$ cat src/rtl/alu_operand_fetch.sv
// Issue stage ahead of the ALU: decodes one instruction per handshake, reads the 8-entry register file with writeback bypass.
// One-cycle latency; a stalled bundle holds all outputs, and in_ready = !out_valid || out_ready.
module alu_operand_fetch #(
  parameter int WIDTH_DATA = 32,
  parameter int IMM_W      = 16
) (
  input  logic                  clk,
  input  logic                  rst,
  input  logic                  in_valid,
  output logic                  in_ready,
  input  logic [31:0]           instr,
  input  logic                  wb_en,
  input  logic [2:0]            wb_addr,
  input  logic [WIDTH_DATA-1:0] wb_data,
  output logic                  out_valid,
  input  logic                  out_ready,
  output logic [WIDTH_DATA-1:0] operand_a,
  output logic [WIDTH_DATA-1:0] operand_b,
  output logic [4:0]            op_code,
  output logic [2:0]            rd_addr,
  output logic                  illegal_op,
  output logic [15:0]           illegal_count
);

  logic [WIDTH_DATA-1:0] rf [8];

  logic [4:0]       dec_op;
  logic [2:0]       dec_rd;
  logic [2:0]       dec_rs1;
  logic [2:0]       dec_rs2;
  logic             dec_imm_sel;
  logic [IMM_W-1:0] dec_imm;
  logic             reserved_unused;

  assign dec_op          = instr[31:27];
  assign dec_rd          = instr[26:24];
  assign dec_rs1         = instr[23:21];
  assign dec_rs2         = instr[20:18];
  assign dec_imm_sel     = instr[17];
  assign reserved_unused = instr[16];
  assign dec_imm         = instr[IMM_W-1:0];

  logic                  accept;
  logic                  legal;
  logic [WIDTH_DATA-1:0] rs1_val;
  logic [WIDTH_DATA-1:0] rs2_val;
  logic [WIDTH_DATA-1:0] imm_ext;
  logic [WIDTH_DATA-1:0] opb_sel;

  assign in_ready = !out_valid || out_ready;
  assign accept   = in_valid && in_ready;
  assign legal    = (dec_op >= 5'd4) && (dec_op <= 5'd13);
  assign imm_ext  = {{(WIDTH_DATA-IMM_W){dec_imm[IMM_W-1]}}, dec_imm};

  // Same-cycle writeback wins over the array so the operand never sees a stale value.
  always_comb begin
    rs1_val = rf[dec_rs1];
    rs2_val = rf[dec_rs2];
    if (dec_rs1 == 3'd0)
      rs1_val = '0;
    else if (wb_en && (wb_addr == dec_rs1))
      rs1_val = wb_data;
    if (dec_rs2 == 3'd0)
      rs2_val = '0;
    else if (wb_en && (wb_addr == dec_rs2))
      rs2_val = wb_data;
    opb_sel = dec_imm_sel ? imm_ext : rs2_val;
  end

  always_ff @(posedge clk) begin
    if (rst) begin
      for (int i = 0; i < 8; i++)
        rf[i] <= '0;
      out_valid     <= 1'b0;
      operand_a     <= '0;
      operand_b     <= '0;
      op_code       <= '0;
      rd_addr       <= '0;
      illegal_op    <= 1'b0;
      illegal_count <= '0;
    end else begin
      if (wb_en && (wb_addr != 3'd0))
        rf[wb_addr] <= wb_data;

      illegal_op <= accept && !legal;

      if (accept && legal) begin
        out_valid <= 1'b1;
        operand_a <= rs1_val;
        operand_b <= opb_sel;
        op_code   <= dec_op;
        rd_addr   <= dec_rd;
      end else if (out_valid && out_ready) begin
        out_valid <= 1'b0;
      end

      if (accept && !legal && (illegal_count != 16'hFFFF))
        illegal_count <= illegal_count + 16'd1;
    end
  end

endmodule

$ cat config.mk
export PLATFORM = ihp-sg13g2
export DESIGN_NAME = alu_operand_fetch
export DESIGN_NICKNAME = d
export VERILOG_FILES = /design/src/rtl/alu_operand_fetch.sv
export SDC_FILE = /design/constraint.sdc
export NUM_CORES = 1
export LEC_CHECK = 0
export BUFFER_PORTS_ARGS = -buffer_cell sg13g2_buf_2
export CORE_ASPECT_RATIO = 2
export CORE_UTILIZATION = 60
export DETAILED_ROUTE_END_ITERATION = 10
export PLACE_DENSITY = 0.83
export SETUP_SLACK_MARGIN = 0.3
export SYNTH_ARGS = -nofsm -noshare
export SYNTH_HDL_FRONTEND = slang
export SYNTH_SLANG_ARGS = --single-unit
$ cat constraint.sdc
create_clock -name clk -period 1.9 [get_ports clk]
set_clock_uncertainty 0.05 [all_clocks]
set_input_delay 0.285 -clock clk [delete_from_list [all_inputs] [get_ports clk]]
set_output_delay 0.285 -clock clk [all_outputs]
set_load 0.1 [all_outputs]
==> results of run 1 <==
==> layout make-up <==
class	count	area [um^2]	share of cell area [%]
multi-input cells	1550	14300	37.2
flip-flops and latches	314	15400	39.9
tie cells	314	2280	5.91
clock buffers	50	2270	5.88
inverters	47	258	0.668
repair buffers	482	4040	10.5
==> layout by cell type (no fill, tap or decap), types with 33 or more instances in the layout <==
cell             instances
sg13g2_nor2_1           74
sg13g2_o21ai_1         355
sg13g2_buf_1           268
sg13g2_nand4_1          38
sg13g2_buf_16           50
sg13g2_a21o_1           35
sg13g2_buf_2           200
sg13g2_nand2b_1         37
sg13g2_mux2_1           33
sg13g2_a21oi_1          99
sg13g2_nand2_1         413
sg13g2_tiehi           314
sg13g2_nor2b_1         101
sg13g2_or2_1            97
sg13g2_a221oi_1         51
sg13g2_nand3b_1         34
sg13g2_nand3_1          40
sg13g2_inv_1            46
sg13g2_nor3_1           41
sg13g2_dfrbpq_1        310
==> registers in the layout (all words and copies together) (netlist names) <==
register,count
rf,224
rd_addr,3
illegal_count,16
operand_a,32
op_code,5
operand_b,32
out_valid,1
illegal_op,1
==> logic make-up (layout without fill, tap and decap cells) <==
| family | Yosys count | in the layout |
|---|---|---|
| AO/OA/AOI/OAI | 572 | 572 |
| XOR/XNOR | 8 | 8 |
| buffers and inverters | 289 | 579 |
| flip-flops | 314 | 314 |
| multiplexers | 33 | 33 |
| other | 1 | 314 |
| AND/OR/NAND/NOR | 937 | 937 |
==> power by group through the flow <==
stage / combinational [mW] / clock [mW] / sequential, mW
finish: 1.40 / 5.82 / 9.26
global route: 1.51 / 6.05 / 9.27
CTS: 1.37 / 5.82 / 9.26
detailed placement: 1.36 / 0 / 9.33
global placement: 1.33 / 0 / 9.32
floorplan: 0.751 / 0 / 9.55
==> critical path: stages <==
cell	delay, ns
sg13g2_buf_2	0.07
sg13g2_and3_2	0.11
sg13g2_or3_1	0.20
sg13g2_nor2_1	0.19
sg13g2_nand4_1	0.26
sg13g2_buf_8	0.16
sg13g2_buf_1	0.17
sg13g2_o21ai_1	0.14
==> metal layers <==
metal   part of all wire (%)  vias up  routed length, um  track usage (%)
Metal1                     -     8480                  -                -
Metal2                    51     8165              41000             39.2
Metal3                    37     1170              29600             18.5
Metal4                    12        8               9240             2.07
Metal5                 0.081        -                 65                0
==> through the flow <==
step,setup WS (ns),power (mW),cells
3_5_place_dp,0.105,10.7,2707
6_report,0.381,16.5,2757
2_1_floorplan,0.304,10.3,2467
5_1_grt,0.300,16.8,2757
3_3_place_gp,0.143,10.7,2707
4_1_cts,0.404,16.4,2757
==> path summary, 6_finish.rpt <==
check | to | start | slack, ns | cells after the start
worst min register to register | op_code[4] | op_code[4] | 0.23 | 1
worst min-delay path | rd_addr[0] | instr[24] | 0.14 | 3
worst max register to register | operand_a[15] | out_valid | 0.43 | 7
worst max-delay path | operand_a[15] | instr[30] | 0.38 | 8
==> repair_timing <==
item | 4_1_cts | 5_1_grt
endpoints found under the setup margin | 0 | 4
hold endpoints to repair | 0 | 0
gates resized for setup | 0 | 0
==> flow_results.xml, run 1 <==
<?xml version="1.0" encoding="UTF-8"?>
<metrics>
  <group name="clocking">
    <metric name="cts_made_buffers" unit="">49</metric>
    <metric name="cts.clk_slew.worst_paths" unit="ns">0.02</metric>
    <metric name="buffer_type_at_the_clock_tree_root" unit="">sg13g2_buf_16</metric>
    <metric name="cts_tree" unit="">built</metric>
    <metric name="cts-root-to-sink-buffers" unit="">3</metric>
    <metric name="ctsHtreeMaxLevel" unit="">3</metric>
    <metric name="clk-insertion-delay-late" unit="ns">0.27</metric>
    <metric name="quantity_of_hold_fixing_buffers_added_after_cts" unit="">0</metric>
    <metric name="cts_setup_buffers" unit="">0</metric>
    <metric name="cts.sink_count" unit="">314</metric>
  </group>
  <group name="grt">
    <metric name="global_route.usage.total" unit="%">14.4</metric>
    <metric name="grt_pass1_wl" unit="um">121000</metric>
    <metric name="antenna_found_initial" unit="">0</metric>
    <metric name="grt_remaining_overflow" unit="">0</metric>
    <metric name="number_of_global_route_vias_before_repair" unit="">16500</metric>
    <metric name="grt_max_degree" unit="">9</metric>
  </group>
  <group name="logic_synthesis">
    <metric name="largest_cells_by_area_after_synthesis" unit="">sg13g2_dfrbpq_1 47%, sg13g2_o21ai_1 9.9%, sg13g2_nand2_1 9.2%</metric>
    <metric name="synth_mux_area_share" unit="%">1.84</metric>
    <metric name="combinational_family_with_the_most_area_after_synthesis" unit="">simple AND/OR/NAND/NOR gates</metric>
    <metric name="synth_simple_gate_area_share" unit="%">24.6</metric>
    <metric name="netlist-cell-type-count" unit="">33</metric>
    <metric name="ys.warnings.count" unit="">1</metric>
    <metric name="yosys.cell_count.top_type" unit="">sg13g2_nand2_1</metric>
    <metric name="netlist_area" unit="um^2">32500</metric>
    <metric name="synth_commonest_cells" unit="">413 x sg13g2_nand2_1, 355 x sg13g2_o21ai_1, 314 x sg13g2_dfrbpq_1</metric>
    <metric name="synth-compound-area-share" unit="%">17.4</metric>
    <metric name="synth.ff_latch_count" unit="">314</metric>
    <metric name="post_synthesis_cell_count" unit="">2154</metric>
    <metric name="synthDominantCellAreaShare" unit="%">47.4</metric>
    <metric name="synth-xor-area-share" unit="%">0.358</metric>
    <metric name="synth_sequential_area_ratio" unit="%">47.4</metric>
    <metric name="most_frequently_used_flop_master_after_synthesis" unit="">sg13g2_dfrbpq_1</metric>
    <metric name="synthDominantAreaCellType" unit="">sg13g2_dfrbpq_1</metric>
    <metric name="postSynthAreaPerCell" unit="um^2">15.1</metric>
  </group>
  <group name="placement">
    <metric name="buffer_ports.inserted" unit="">161</metric>
    <metric name="final_weighted_congestion_in_routability_driven_placement" unit="">0.522</metric>
    <metric name="hpwlAfterDp" unit="um">62000</metric>
    <metric name="place_area" unit="um^2">36300</metric>
  </group>
  <group name="sta">
    <metric name="setup_repair_after_global_routing_missed_its_margin" unit="">false</metric>
    <metric name="number_of_max_fanout_violations_in_the_final_report" unit="">0</metric>
    <metric name="timing.final.crit_share" unit="%">80.0</metric>
    <metric name="report.final.hold_viol_count" unit="">0</metric>
    <metric name="hold_ws" unit="ns">0.144</metric>
    <metric name="setup_violations" unit="">0</metric>
    <metric name="worst_slew_pin_slew" unit="ns">0.304</metric>
    <metric name="setup_tns" unit="ns">0</metric>
    <metric name="max_freq" unit="MHz">658</metric>
    <metric name="period_needed" unit="ns">1.52</metric>
    <metric name="worst_slew_margin_rel" unit="%">87.9</metric>
    <metric name="slew_violations" unit="">0</metric>
  </group>
  <group name="floorplan">
    <metric name="tapCellCount" unit="">0</metric>
    <metric name="initial_core_util" unit="%">60.8</metric>
    <metric name="core-area" unit="um^2">53400</metric>
    <metric name="dieArea" unit="um^2">72600</metric>
    <metric name="boundaryPins" unit="">163</metric>
    <metric name="die_w" unit="um">199</metric>
    <metric name="die_height" unit="um">364</metric>
    <metric name="rows" unit="">86</metric>
  </group>
  <group name="final_layout">
    <metric name="drive_gt1_share" unit="%">10.2</metric>
    <metric name="finalInstanceArea" unit="um^2">38600</metric>
    <metric name="count_of_nets_after_finishing" unit="">2830</metric>
    <metric name="p_r_area_growth_vs_syn" unit="%">18.9</metric>
    <metric name="finish.utilization" unit="%">72.3</metric>
    <metric name="fillers" unit="">2469</metric>
    <metric name="antenna-diode-count" unit="">0</metric>
  </group>
  <group name="route">
    <metric name="drtPass1Iterations" unit="">5</metric>
    <metric name="vias" unit="">17800</metric>
    <metric name="post_drt_via_cell_ratio" unit="">6.46</metric>
    <metric name="dr.first_iter.drc_count" unit="">1431</metric>
    <metric name="remaining_drc_errors" unit="">0</metric>
    <metric name="route.final.wire_length" unit="um">80000</metric>
    <metric name="antenna_violating_nets_left" unit="">0</metric>
    <metric name="wl_per_cell" unit="um">29.0</metric>
  </group>
  <group name="status">
    <metric name="run_status" unit="">finished, final reports clean</metric>
  </group>
  <group name="critical_path">
    <metric name="critPathLaunchType" unit="">input pin</metric>
    <metric name="cp_data_required_time" unit="ns">1.98</metric>
    <metric name="cp_data_arrival_time" unit="ns">1.60</metric>
    <metric name="critPathMaxFanout" unit="">8</metric>
    <metric name="crit_path_end_kind" unit="">flip-flop</metric>
    <metric name="timing.setup.critical_path_class" unit="">in2reg</metric>
  </group>
  <group name="pwr">
    <metric name="cell_internal_pwr" unit="mW">13.4</metric>
    <metric name="power.share.sequential" unit="%">56.2</metric>
    <metric name="irDropWorstVdd" unit="mV">12.4</metric>
    <metric name="p_switching" unit="mW">3.06</metric>
    <metric name="share_clk_of_total_power" unit="%">35.3</metric>
    <metric name="swShare" unit="%">18.6</metric>
    <metric name="p_leak" unit="nW">1150</metric>
    <metric name="power_per_cell_area" unit="nW/um^2">427</metric>
    <metric name="pwr-share-comb" unit="%">8.5</metric>
  </group>
  <group name="run">
    <metric name="timing.max_cap.violations" unit="">0</metric>
  </group>
  <group name="worst_hold_path">
    <metric name="timing.hold.worst.class" unit="">in2reg</metric>
  </group>
</metrics>
(Power assumes the default switching activity.)
==> run 2: changes to the inputs <==
Clock period 1.9 ns to 1.57 ns, I/O delays scaled along.
==> run 2 against run 1 <==
Register-to-register slack worse by 0.09 ns. Count of clock-buffer cells in the layout stayed put. Global-route usage is 0.26 points lower. Critical path depth stayed put. First-iteration DRC count is 0.35% higher. Via count is 0.25% higher. Worst hold slack worse by 0.059 ns. Die area stayed put. Worst setup slack worse by 0.11 ns. Wire length is 1.0% lower. Clock power is 21% higher. Critical endpoint is now operand_a[24]. Largest power group unchanged.
==> flow_results.xml, run 2 (same netlist as run 1, synthesis figures left out) <==
<?xml version="1.0" encoding="UTF-8"?>
<metrics>
  <group name="final_layout">
    <metric name="antenna-diode-count" unit="">0</metric>
    <metric name="p_r_area_growth_vs_syn" unit="%">22.3</metric>
    <metric name="finalInstanceArea" unit="um^2">39700</metric>
    <metric name="number_of_flip_flops_in_the_largest_register" unit="">224</metric>
    <metric name="drive_gt1_share" unit="%">13.5</metric>
    <metric name="layout_top_registers" unit="">rf x224, operand_a x32, operand_b x32</metric>
    <metric name="regMostFlops" unit="">rf</metric>
    <metric name="mostFrequentLayoutCells" unit="">411 x sg13g2_nand2_1, 355 x sg13g2_o21ai_1, 314 x sg13g2_tiehi</metric>
    <metric name="fillers" unit="">2416</metric>
    <metric name="layout_commonest_cell" unit="">sg13g2_nand2_1</metric>
    <metric name="count_of_nets_after_finishing" unit="">2885</metric>
  </group>
  <group name="sta">
    <metric name="setup_violations" unit="">0</metric>
    <metric name="worst_slew_margin_rel" unit="%">89.5</metric>
    <metric name="number_of_max_fanout_violations_in_the_final_report" unit="">0</metric>
    <metric name="timing.final.crit_share" unit="%">82.5</metric>
    <metric name="worst_slew_pin_slew" unit="ns">0.264</metric>
    <metric name="period_needed" unit="ns">1.30</metric>
    <metric name="slew_violations" unit="">0</metric>
    <metric name="max_freq" unit="MHz">772</metric>
    <metric name="setup_tns" unit="ns">0</metric>
    <metric name="setup_repair_after_global_routing_missed_its_margin" unit="">true</metric>
    <metric name="hold_ws" unit="ns">0.0857</metric>
    <metric name="report.final.hold_viol_count" unit="">0</metric>
  </group>
  <group name="placement">
    <metric name="hpwlAfterDp" unit="um">62000</metric>
    <metric name="buffer_ports.inserted" unit="">161</metric>
    <metric name="final_weighted_congestion_in_routability_driven_placement" unit="">0.502</metric>
    <metric name="place_area" unit="um^2">37100</metric>
  </group>
  <group name="pwr">
    <metric name="pwr-share-comb" unit="%">8.9</metric>
    <metric name="share_clk_of_total_power" unit="%">35.1</metric>
    <metric name="power_per_cell_area" unit="nW/um^2">505</metric>
    <metric name="swShare" unit="%">18.6</metric>
    <metric name="p_leak" unit="nW">1100</metric>
    <metric name="p_switching" unit="mW">3.73</metric>
    <metric name="cell_internal_pwr" unit="mW">16.3</metric>
    <metric name="irDropWorstVdd" unit="mV">17.1</metric>
    <metric name="power.share.sequential" unit="%">55.9</metric>
    <metric name="totalPowerFinal" unit="mW">20.1</metric>
  </group>
  <group name="clocking">
    <metric name="cts_tree" unit="">built</metric>
    <metric name="clk-insertion-delay-late" unit="ns">0.27</metric>
    <metric name="cts.clk_slew.worst_paths" unit="ns">0.02</metric>
    <metric name="quantity_of_hold_fixing_buffers_added_after_cts" unit="">0</metric>
    <metric name="cts.sink_count" unit="">314</metric>
    <metric name="cts_made_buffers" unit="">49</metric>
    <metric name="ctsHtreeMaxLevel" unit="">3</metric>
    <metric name="cts-root-to-sink-buffers" unit="">3</metric>
    <metric name="buffer_type_at_the_clock_tree_root" unit="">sg13g2_buf_16</metric>
  </group>
  <group name="grt">
    <metric name="number_of_global_route_vias_before_repair" unit="">16700</metric>
    <metric name="antenna_found_initial" unit="">0</metric>
    <metric name="global_route.usage.total" unit="%">14.2</metric>
    <metric name="grt_pass1_wl" unit="um">120000</metric>
    <metric name="grt_remaining_overflow" unit="">0</metric>
    <metric name="grt_max_degree" unit="">9</metric>
  </group>
  <group name="route">
    <metric name="dr.first_iter.drc_count" unit="">1436</metric>
    <metric name="vias" unit="">17900</metric>
    <metric name="post_drt_via_cell_ratio" unit="">6.35</metric>
    <metric name="drtPass1Iterations" unit="">5</metric>
    <metric name="remaining_drc_errors" unit="">0</metric>
    <metric name="wl_metal3" unit="um">29400</metric>
    <metric name="route.final.wire_length" unit="um">79100</metric>
    <metric name="metal4_wirelength" unit="um">7900</metric>
    <metric name="antenna_violating_nets_left" unit="">0</metric>
    <metric name="wl_metal2" unit="um">41700</metric>
    <metric name="wl_per_cell" unit="um">28.1</metric>
  </group>
  <group name="critical_path">
    <metric name="critPathTopFamily" unit="">simple AND/OR/NAND/NOR gates</metric>
    <metric name="cp_data_arrival_time" unit="ns">1.38</metric>
    <metric name="critPathMaxStageDelay" unit="ns">0.23</metric>
    <metric name="timing.reg2reg.worst_path_depth" unit="">5</metric>
    <metric name="critPathLaunchType" unit="">input pin</metric>
    <metric name="cp_slowest_cell" unit="">sg13g2_nor4_1</metric>
    <metric name="cp_data_required_time" unit="ns">1.65</metric>
    <metric name="worstPathCellList" unit="">buf_2, buf_1, and2_2, buf_2, nor2b_1, nor4_1, o21ai_1, o21ai_1</metric>
    <metric name="critPathMaxFanout" unit="">8</metric>
    <metric name="timing.setup.critical_path_class" unit="">in2reg</metric>
    <metric name="setup.reg_to_reg.worst_slack" unit="ns">0.34</metric>
    <metric name="total_number_of_cells_along_the_worst_setup_path" unit="">8</metric>
    <metric name="crit_path_end_kind" unit="">flip-flop</metric>
    <metric name="cp.buffers_inverters" unit="">3</metric>
  </group>
  <group name="worst_hold_path">
    <metric name="min_path_cells" unit="">3</metric>
    <metric name="timing.hold.worst.class" unit="">in2reg</metric>
  </group>
  <group name="status">
    <metric name="run_status" unit="">finished, final reports clean</metric>
  </group>
  <group name="floorplan">
    <metric name="rows" unit="">86</metric>
    <metric name="die_w" unit="um">199</metric>
    <metric name="dieArea" unit="um^2">72600</metric>
    <metric name="die_height" unit="um">364</metric>
    <metric name="boundaryPins" unit="">163</metric>
    <metric name="core-area" unit="um^2">53400</metric>
    <metric name="initial_core_util" unit="%">60.8</metric>
    <metric name="tapCellCount" unit="">0</metric>
  </group>
  <group name="run">
    <metric name="timing.max_cap.violations" unit="">0</metric>
  </group>
</metrics>
-- run 2: cell types whose count changed in the layout (fill, tap and decap cells not counted), moves of 13 or more --
cell             delta
sg13g2_buf_1       -21
sg13g2_buf_2       +32
sg13g2_buf_4       +19
sg13g2_buf_8       +24
sg13g2_dfrbpq_1    -13
sg13g2_dfrbpq_2    +13
-- run 2: worst reg2reg max path, stage delays in order (launching register included) --
cell and delay (ns):
sg13g2_dfrbpq_2 0.21, sg13g2_and4_2 0.21, sg13g2_and2_2 0.13, sg13g2_and4_2 0.19
sg13g2_and3_2 0.16, sg13g2_mux2_1 0.16
-- run 2: timing repair --
action                     in CTS  in global routing
setup buffers                   3                 12
resized for setup              13                 35
pin swaps                       2                  5
setup endpoints to repair      54                 70
-- run 2: power by group through the flow --
| stage | clock network, mW | logic [mW] | registers [mW] |
|---|---|---|---|
| final | 7.05 | 1.79 | 11.2 |
| after global routing | 7.32 | 1.93 | 11.2 |
| after CTS | 7.06 | 1.73 | 11.2 |
| after global placement | 0 | 1.67 | 11.3 |
| after floorplan | 0 | 0.926 | 11.6 |
| after detailed placement | 0 | 1.72 | 11.3 |
-- run 2: final timing paths --
path                     from                end
min reg2reg        op_code[4]         op_code[4]
max reg2reg  illegal_count[0]  illegal_count[12]
min               wb_data[15]          rf[3][15]
max                 instr[22]      operand_a[24]
-- run 2: through the flow --
step / setup WS (ns) / util [%] / instances
6_report: 0.275 / 74.4 / 2812
5_1_grt: 0.250 / 74.4 / 2812
4_1_cts: 0.306 / 73.9 / 2800
3_5_place_dp: -0.258 / 69.5 / 2747
3_3_place_gp: -0.0425 / 69.5 / 2745
2_1_floorplan: 0.113 / - / 2467
-- run 2: area by class of cell --
cell class	instances	area, um^2	share of cell area, %
sequential	314	15400	38.8
inverter	47	258	0.649
tie	314	2280	5.74
timing repair buffer	537	5070	12.8
clock buffer	50	2270	5.71
multi-input combinational	1550	14400	36.3
-- run 2: layer usage --
| metal | vias up | track usage (%) | share of wire [%] |
|---|---|---|---|
| Metal1 | 8584 | - | - |
| Metal2 | 8146 | 38.6 | 53 |
| Metal3 | 1125 | 18.7 | 37 |
| Metal4 | 12 | 1.33 | 10 |
| Metal5 | - | 0 | 0.092 |
==> run 3: changes to the inputs <==
Clock period 1.57 ns to 1.25 ns, I/O delays scaled along.
==> run 3 against run 2 <==
Sequential share of layout area is 7.1 points lower. Flip-flop and latch count stayed put. Critical path depth stayed put. Design area is 22% higher. The flow now finishes with violations (setup timing). Non-clock buffer count is 140 higher. Wire length is 70% higher. Cell count is 5.0% higher. Sequential power is 26% higher. Count of clock-buffer cells in the layout stayed put. Die area stayed put. Register-to-register slack worse by 0.55 ns. Worst setup slack worse by 0.49 ns.
==> flow_results.xml, run 3 (same netlist as run 1, synthesis figures left out) <==
<?xml version="1.0" encoding="UTF-8"?>
<metrics>
  <group name="sta">
    <metric name="worst_slew_pin_slew" unit="ns">0.405</metric>
    <metric name="report.final.hold_viol_count" unit="">0</metric>
    <metric name="timing.final.crit_share" unit="%">117</metric>
    <metric name="number_of_max_fanout_violations_in_the_final_report" unit="">0</metric>
    <metric name="worst_slew_margin_rel" unit="%">83.8</metric>
    <metric name="setup_violations" unit="">50</metric>
    <metric name="setup_repair_after_global_routing_missed_its_margin" unit="">true</metric>
    <metric name="period_needed" unit="ns">1.46</metric>
    <metric name="hold_ws" unit="ns">0.0569</metric>
    <metric name="max_freq" unit="MHz">683</metric>
    <metric name="slew_violations" unit="">0</metric>
    <metric name="post-route-worst-setup-slack" unit="ns">-0.214</metric>
  </group>
  <group name="critical_path">
    <metric name="startpoint_of_the_worst_slack_reg_to_reg_timing_path" unit="">out_valid</metric>
    <metric name="critPathLaunchType" unit="">flip-flop</metric>
    <metric name="cp_data_required_time" unit="ns">1.34</metric>
    <metric name="timing.setup.critical_path_class" unit="">reg2reg</metric>
    <metric name="critical_path.reg2reg.endpoint" unit="">illegal_count[2]</metric>
    <metric name="cp_slowest_cell" unit="">sg13g2_buf_2</metric>
    <metric name="crit_path_end_kind" unit="">flip-flop</metric>
    <metric name="setup.reg_to_reg.worst_slack" unit="ns">-0.21</metric>
    <metric name="timing.reg2reg.worst_path_depth" unit="">8</metric>
    <metric name="critical-path-top-cell-by-count" unit="">sg13g2_buf_2</metric>
    <metric name="critPathMaxStageDelay" unit="ns">0.20</metric>
    <metric name="cp_data_arrival_time" unit="ns">1.55</metric>
    <metric name="critPathTopFamily" unit="">buffers and inverters</metric>
    <metric name="critPathMaxFanout" unit="">7</metric>
    <metric name="cp.buffers_inverters" unit="">3</metric>
    <metric name="worstPathCellList" unit="">nand2b_2, nand2_2, buf_2, buf_8, a221oi_1, buf_2, nand3_1, a21oi_2</metric>
  </group>
  <group name="pwr">
    <metric name="share_clk_of_total_power" unit="%">34.6</metric>
    <metric name="p_leak" unit="nW">950</metric>
    <metric name="power.share.sequential" unit="%">52.9</metric>
    <metric name="p_switching" unit="mW">5.66</metric>
    <metric name="irDropWorstVdd" unit="mV">25.0</metric>
    <metric name="cell_internal_pwr" unit="mW">21.1</metric>
    <metric name="swShare" unit="%">21.2</metric>
    <metric name="pwr-share-comb" unit="%">12.6</metric>
    <metric name="power_per_cell_area" unit="nW/um^2">551</metric>
    <metric name="totalPowerFinal" unit="mW">26.7</metric>
  </group>
  <group name="route">
    <metric name="vias" unit="">23400</metric>
    <metric name="wl_per_cell" unit="um">45.6</metric>
    <metric name="remaining_drc_errors" unit="">0</metric>
    <metric name="drtPass1Iterations" unit="">5</metric>
    <metric name="dr.first_iter.drc_count" unit="">3633</metric>
    <metric name="post_drt_via_cell_ratio" unit="">7.93</metric>
    <metric name="antenna_violating_nets_left" unit="">0</metric>
    <metric name="route.final.wire_length" unit="um">135000</metric>
  </group>
  <group name="grt">
    <metric name="grt_remaining_overflow" unit="">0</metric>
    <metric name="grt_pass1_wl" unit="um">154000</metric>
    <metric name="antenna_found_initial" unit="">0</metric>
    <metric name="grt_max_degree" unit="">9</metric>
    <metric name="number_of_global_route_vias_before_repair" unit="">19200</metric>
    <metric name="global_route.usage.total" unit="%">18.8</metric>
  </group>
  <group name="clocking">
    <metric name="cts_tree" unit="">built</metric>
    <metric name="cts_made_buffers" unit="">49</metric>
    <metric name="buffer_type_at_the_clock_tree_root" unit="">sg13g2_buf_16</metric>
    <metric name="cts.clk_slew.worst_paths" unit="ns">0.03</metric>
    <metric name="cts.sink_count" unit="">314</metric>
    <metric name="cts-root-to-sink-buffers" unit="">3</metric>
    <metric name="ctsHtreeMaxLevel" unit="">3</metric>
    <metric name="clk-insertion-delay-late" unit="ns">0.28</metric>
  </group>
  <group name="final_layout">
    <metric name="p_r_area_growth_vs_syn" unit="%">49.5</metric>
    <metric name="antenna-diode-count" unit="">0</metric>
    <metric name="drive_gt1_share" unit="%">28.9</metric>
    <metric name="mostFrequentLayoutCells" unit="">355 x sg13g2_o21ai_1, 314 x sg13g2_tiehi, 294 x sg13g2_dfrbpq_1</metric>
    <metric name="layout_top_registers" unit="">rf x224, operand_a x32, operand_b x32</metric>
    <metric name="layout_commonest_cell" unit="">sg13g2_o21ai_1</metric>
    <metric name="number_of_flip_flops_in_the_largest_register" unit="">224</metric>
    <metric name="regMostFlops" unit="">rf</metric>
    <metric name="count_of_nets_after_finishing" unit="">3025</metric>
  </group>
  <group name="placement">
    <metric name="final_weighted_congestion_in_routability_driven_placement" unit="">0.553</metric>
    <metric name="buffer_ports.inserted" unit="">161</metric>
    <metric name="hpwlAfterDp" unit="um">67300</metric>
  </group>
  <group name="floorplan">
    <metric name="dieArea" unit="um^2">72600</metric>
    <metric name="initial_core_util" unit="%">60.8</metric>
    <metric name="tapCellCount" unit="">0</metric>
    <metric name="die_w" unit="um">199</metric>
    <metric name="boundaryPins" unit="">163</metric>
    <metric name="rows" unit="">86</metric>
    <metric name="core-area" unit="um^2">53400</metric>
    <metric name="die_height" unit="um">364</metric>
  </group>
  <group name="worst_hold_path">
    <metric name="timing.hold.worst.class" unit="">in2reg</metric>
    <metric name="worst_hold_startpoint" unit="">wb_data[6]</metric>
    <metric name="min_to" unit="">rf[4][6]</metric>
    <metric name="min_path_cells" unit="">3</metric>
  </group>
  <group name="status">
    <metric name="run_status" unit="">finished, violations left</metric>
    <metric name="violated_checks" unit="">setup timing</metric>
  </group>
  <group name="run">
    <metric name="timing.max_cap.violations" unit="">0</metric>
  </group>
</metrics>
[run 3: cell types whose count changed in the layout (fill, tap and decap cells not counted), moves of 3 or more]
cell and delta:
sg13g2_a21oi_1 -44, sg13g2_nor3_2 +37, sg13g2_nor3_1 -37, sg13g2_buf_1 -38, sg13g2_dfrbpq_2 +3, sg13g2_dfrbpq_1 -3
sg13g2_buf_8 +118, sg13g2_nand2_1 -208, sg13g2_a21oi_2 +44, sg13g2_buf_4 +46, sg13g2_buf_2 -105, sg13g2_buf_16 +117
sg13g2_nand2_2 +208
[run 3: worst max path at each step]
stage	from	to	slack, ns	cells past startpoint
2_1_floorplan	illegal_count[0]	illegal_count[12]	-0.21	8
3_3_place_gp	instr[30]	operand_a[5]	-0.32	8
3_5_place_dp	instr[30]	operand_a[1]	-0.31	8
4_1_cts	out_valid	operand_a[18]	0.02	9
5_1_grt	out_valid	illegal_count[1]	-0.20	8
6_report	out_valid	illegal_count[2]	-0.21	8
[run 3: layout make-up]
class	instances	area, um^2
Tie cell	314	2280
Inverter	47	272
Fill cell	1096	4820
Clock buffer	50	2270
Multi-Input combinational cell	1550	15700
Sequential cell	314	15400
Timing Repair Buffer	677	12600
[run 3: per-stage QoR]
step           instances  util [%]  area [um^2]  worst slack, ns  setup TNS (ns)
3_5_place_dp        2788      73.9        39400           -0.305          -49.19
2_1_floorplan       2467         -        36800           -0.207           -4.92
4_1_cts             2901      86.1        46000           0.0207               0
6_report            2952      91.0        48500           -0.214           -3.37
5_1_grt             2952      91.0        48500           -0.201           -3.37
3_3_place_gp        2788      73.9        39400           -0.323          -43.09
[run 3: worst min-delay path: stages]
cell	delay (ns)
sg13g2_buf_2	0.08
sg13g2_nand2_2	0.04
sg13g2_o21ai_1	0.04
[run 3: power by group through the flow]
| stage | logic [mW] | registers (mW) | clock network (mW) |
|---|---|---|---|
| after floorplan | 1.30 | 14.5 | 0 |
| after global placement | 2.32 | 14.2 | 0 |
| after detailed placement | 2.37 | 14.2 | 0 |
| after CTS | 2.73 | 14.1 | 8.84 |
| after global routing | 3.44 | 14.1 | 9.39 |
| final | 3.36 | 14.1 | 9.23 |
[run 3: metal layers]
metal,vias up,wire length (um),GRT usage [%]
Metal1,8914,-,-
Metal2,10700,56200,51.8
Metal3,3518,42200,21.4
Metal4,230,35400,5.58
Metal5,-,909,0
[run 3: repair_timing]
action	in CTS	in global routing
gates resized for setup	431	228
endpoints found under the hold margin	2	0
endpoints found under the setup margin	391	362
pin swaps	64	70
hold buffers	2	0
setup buffers	61	51
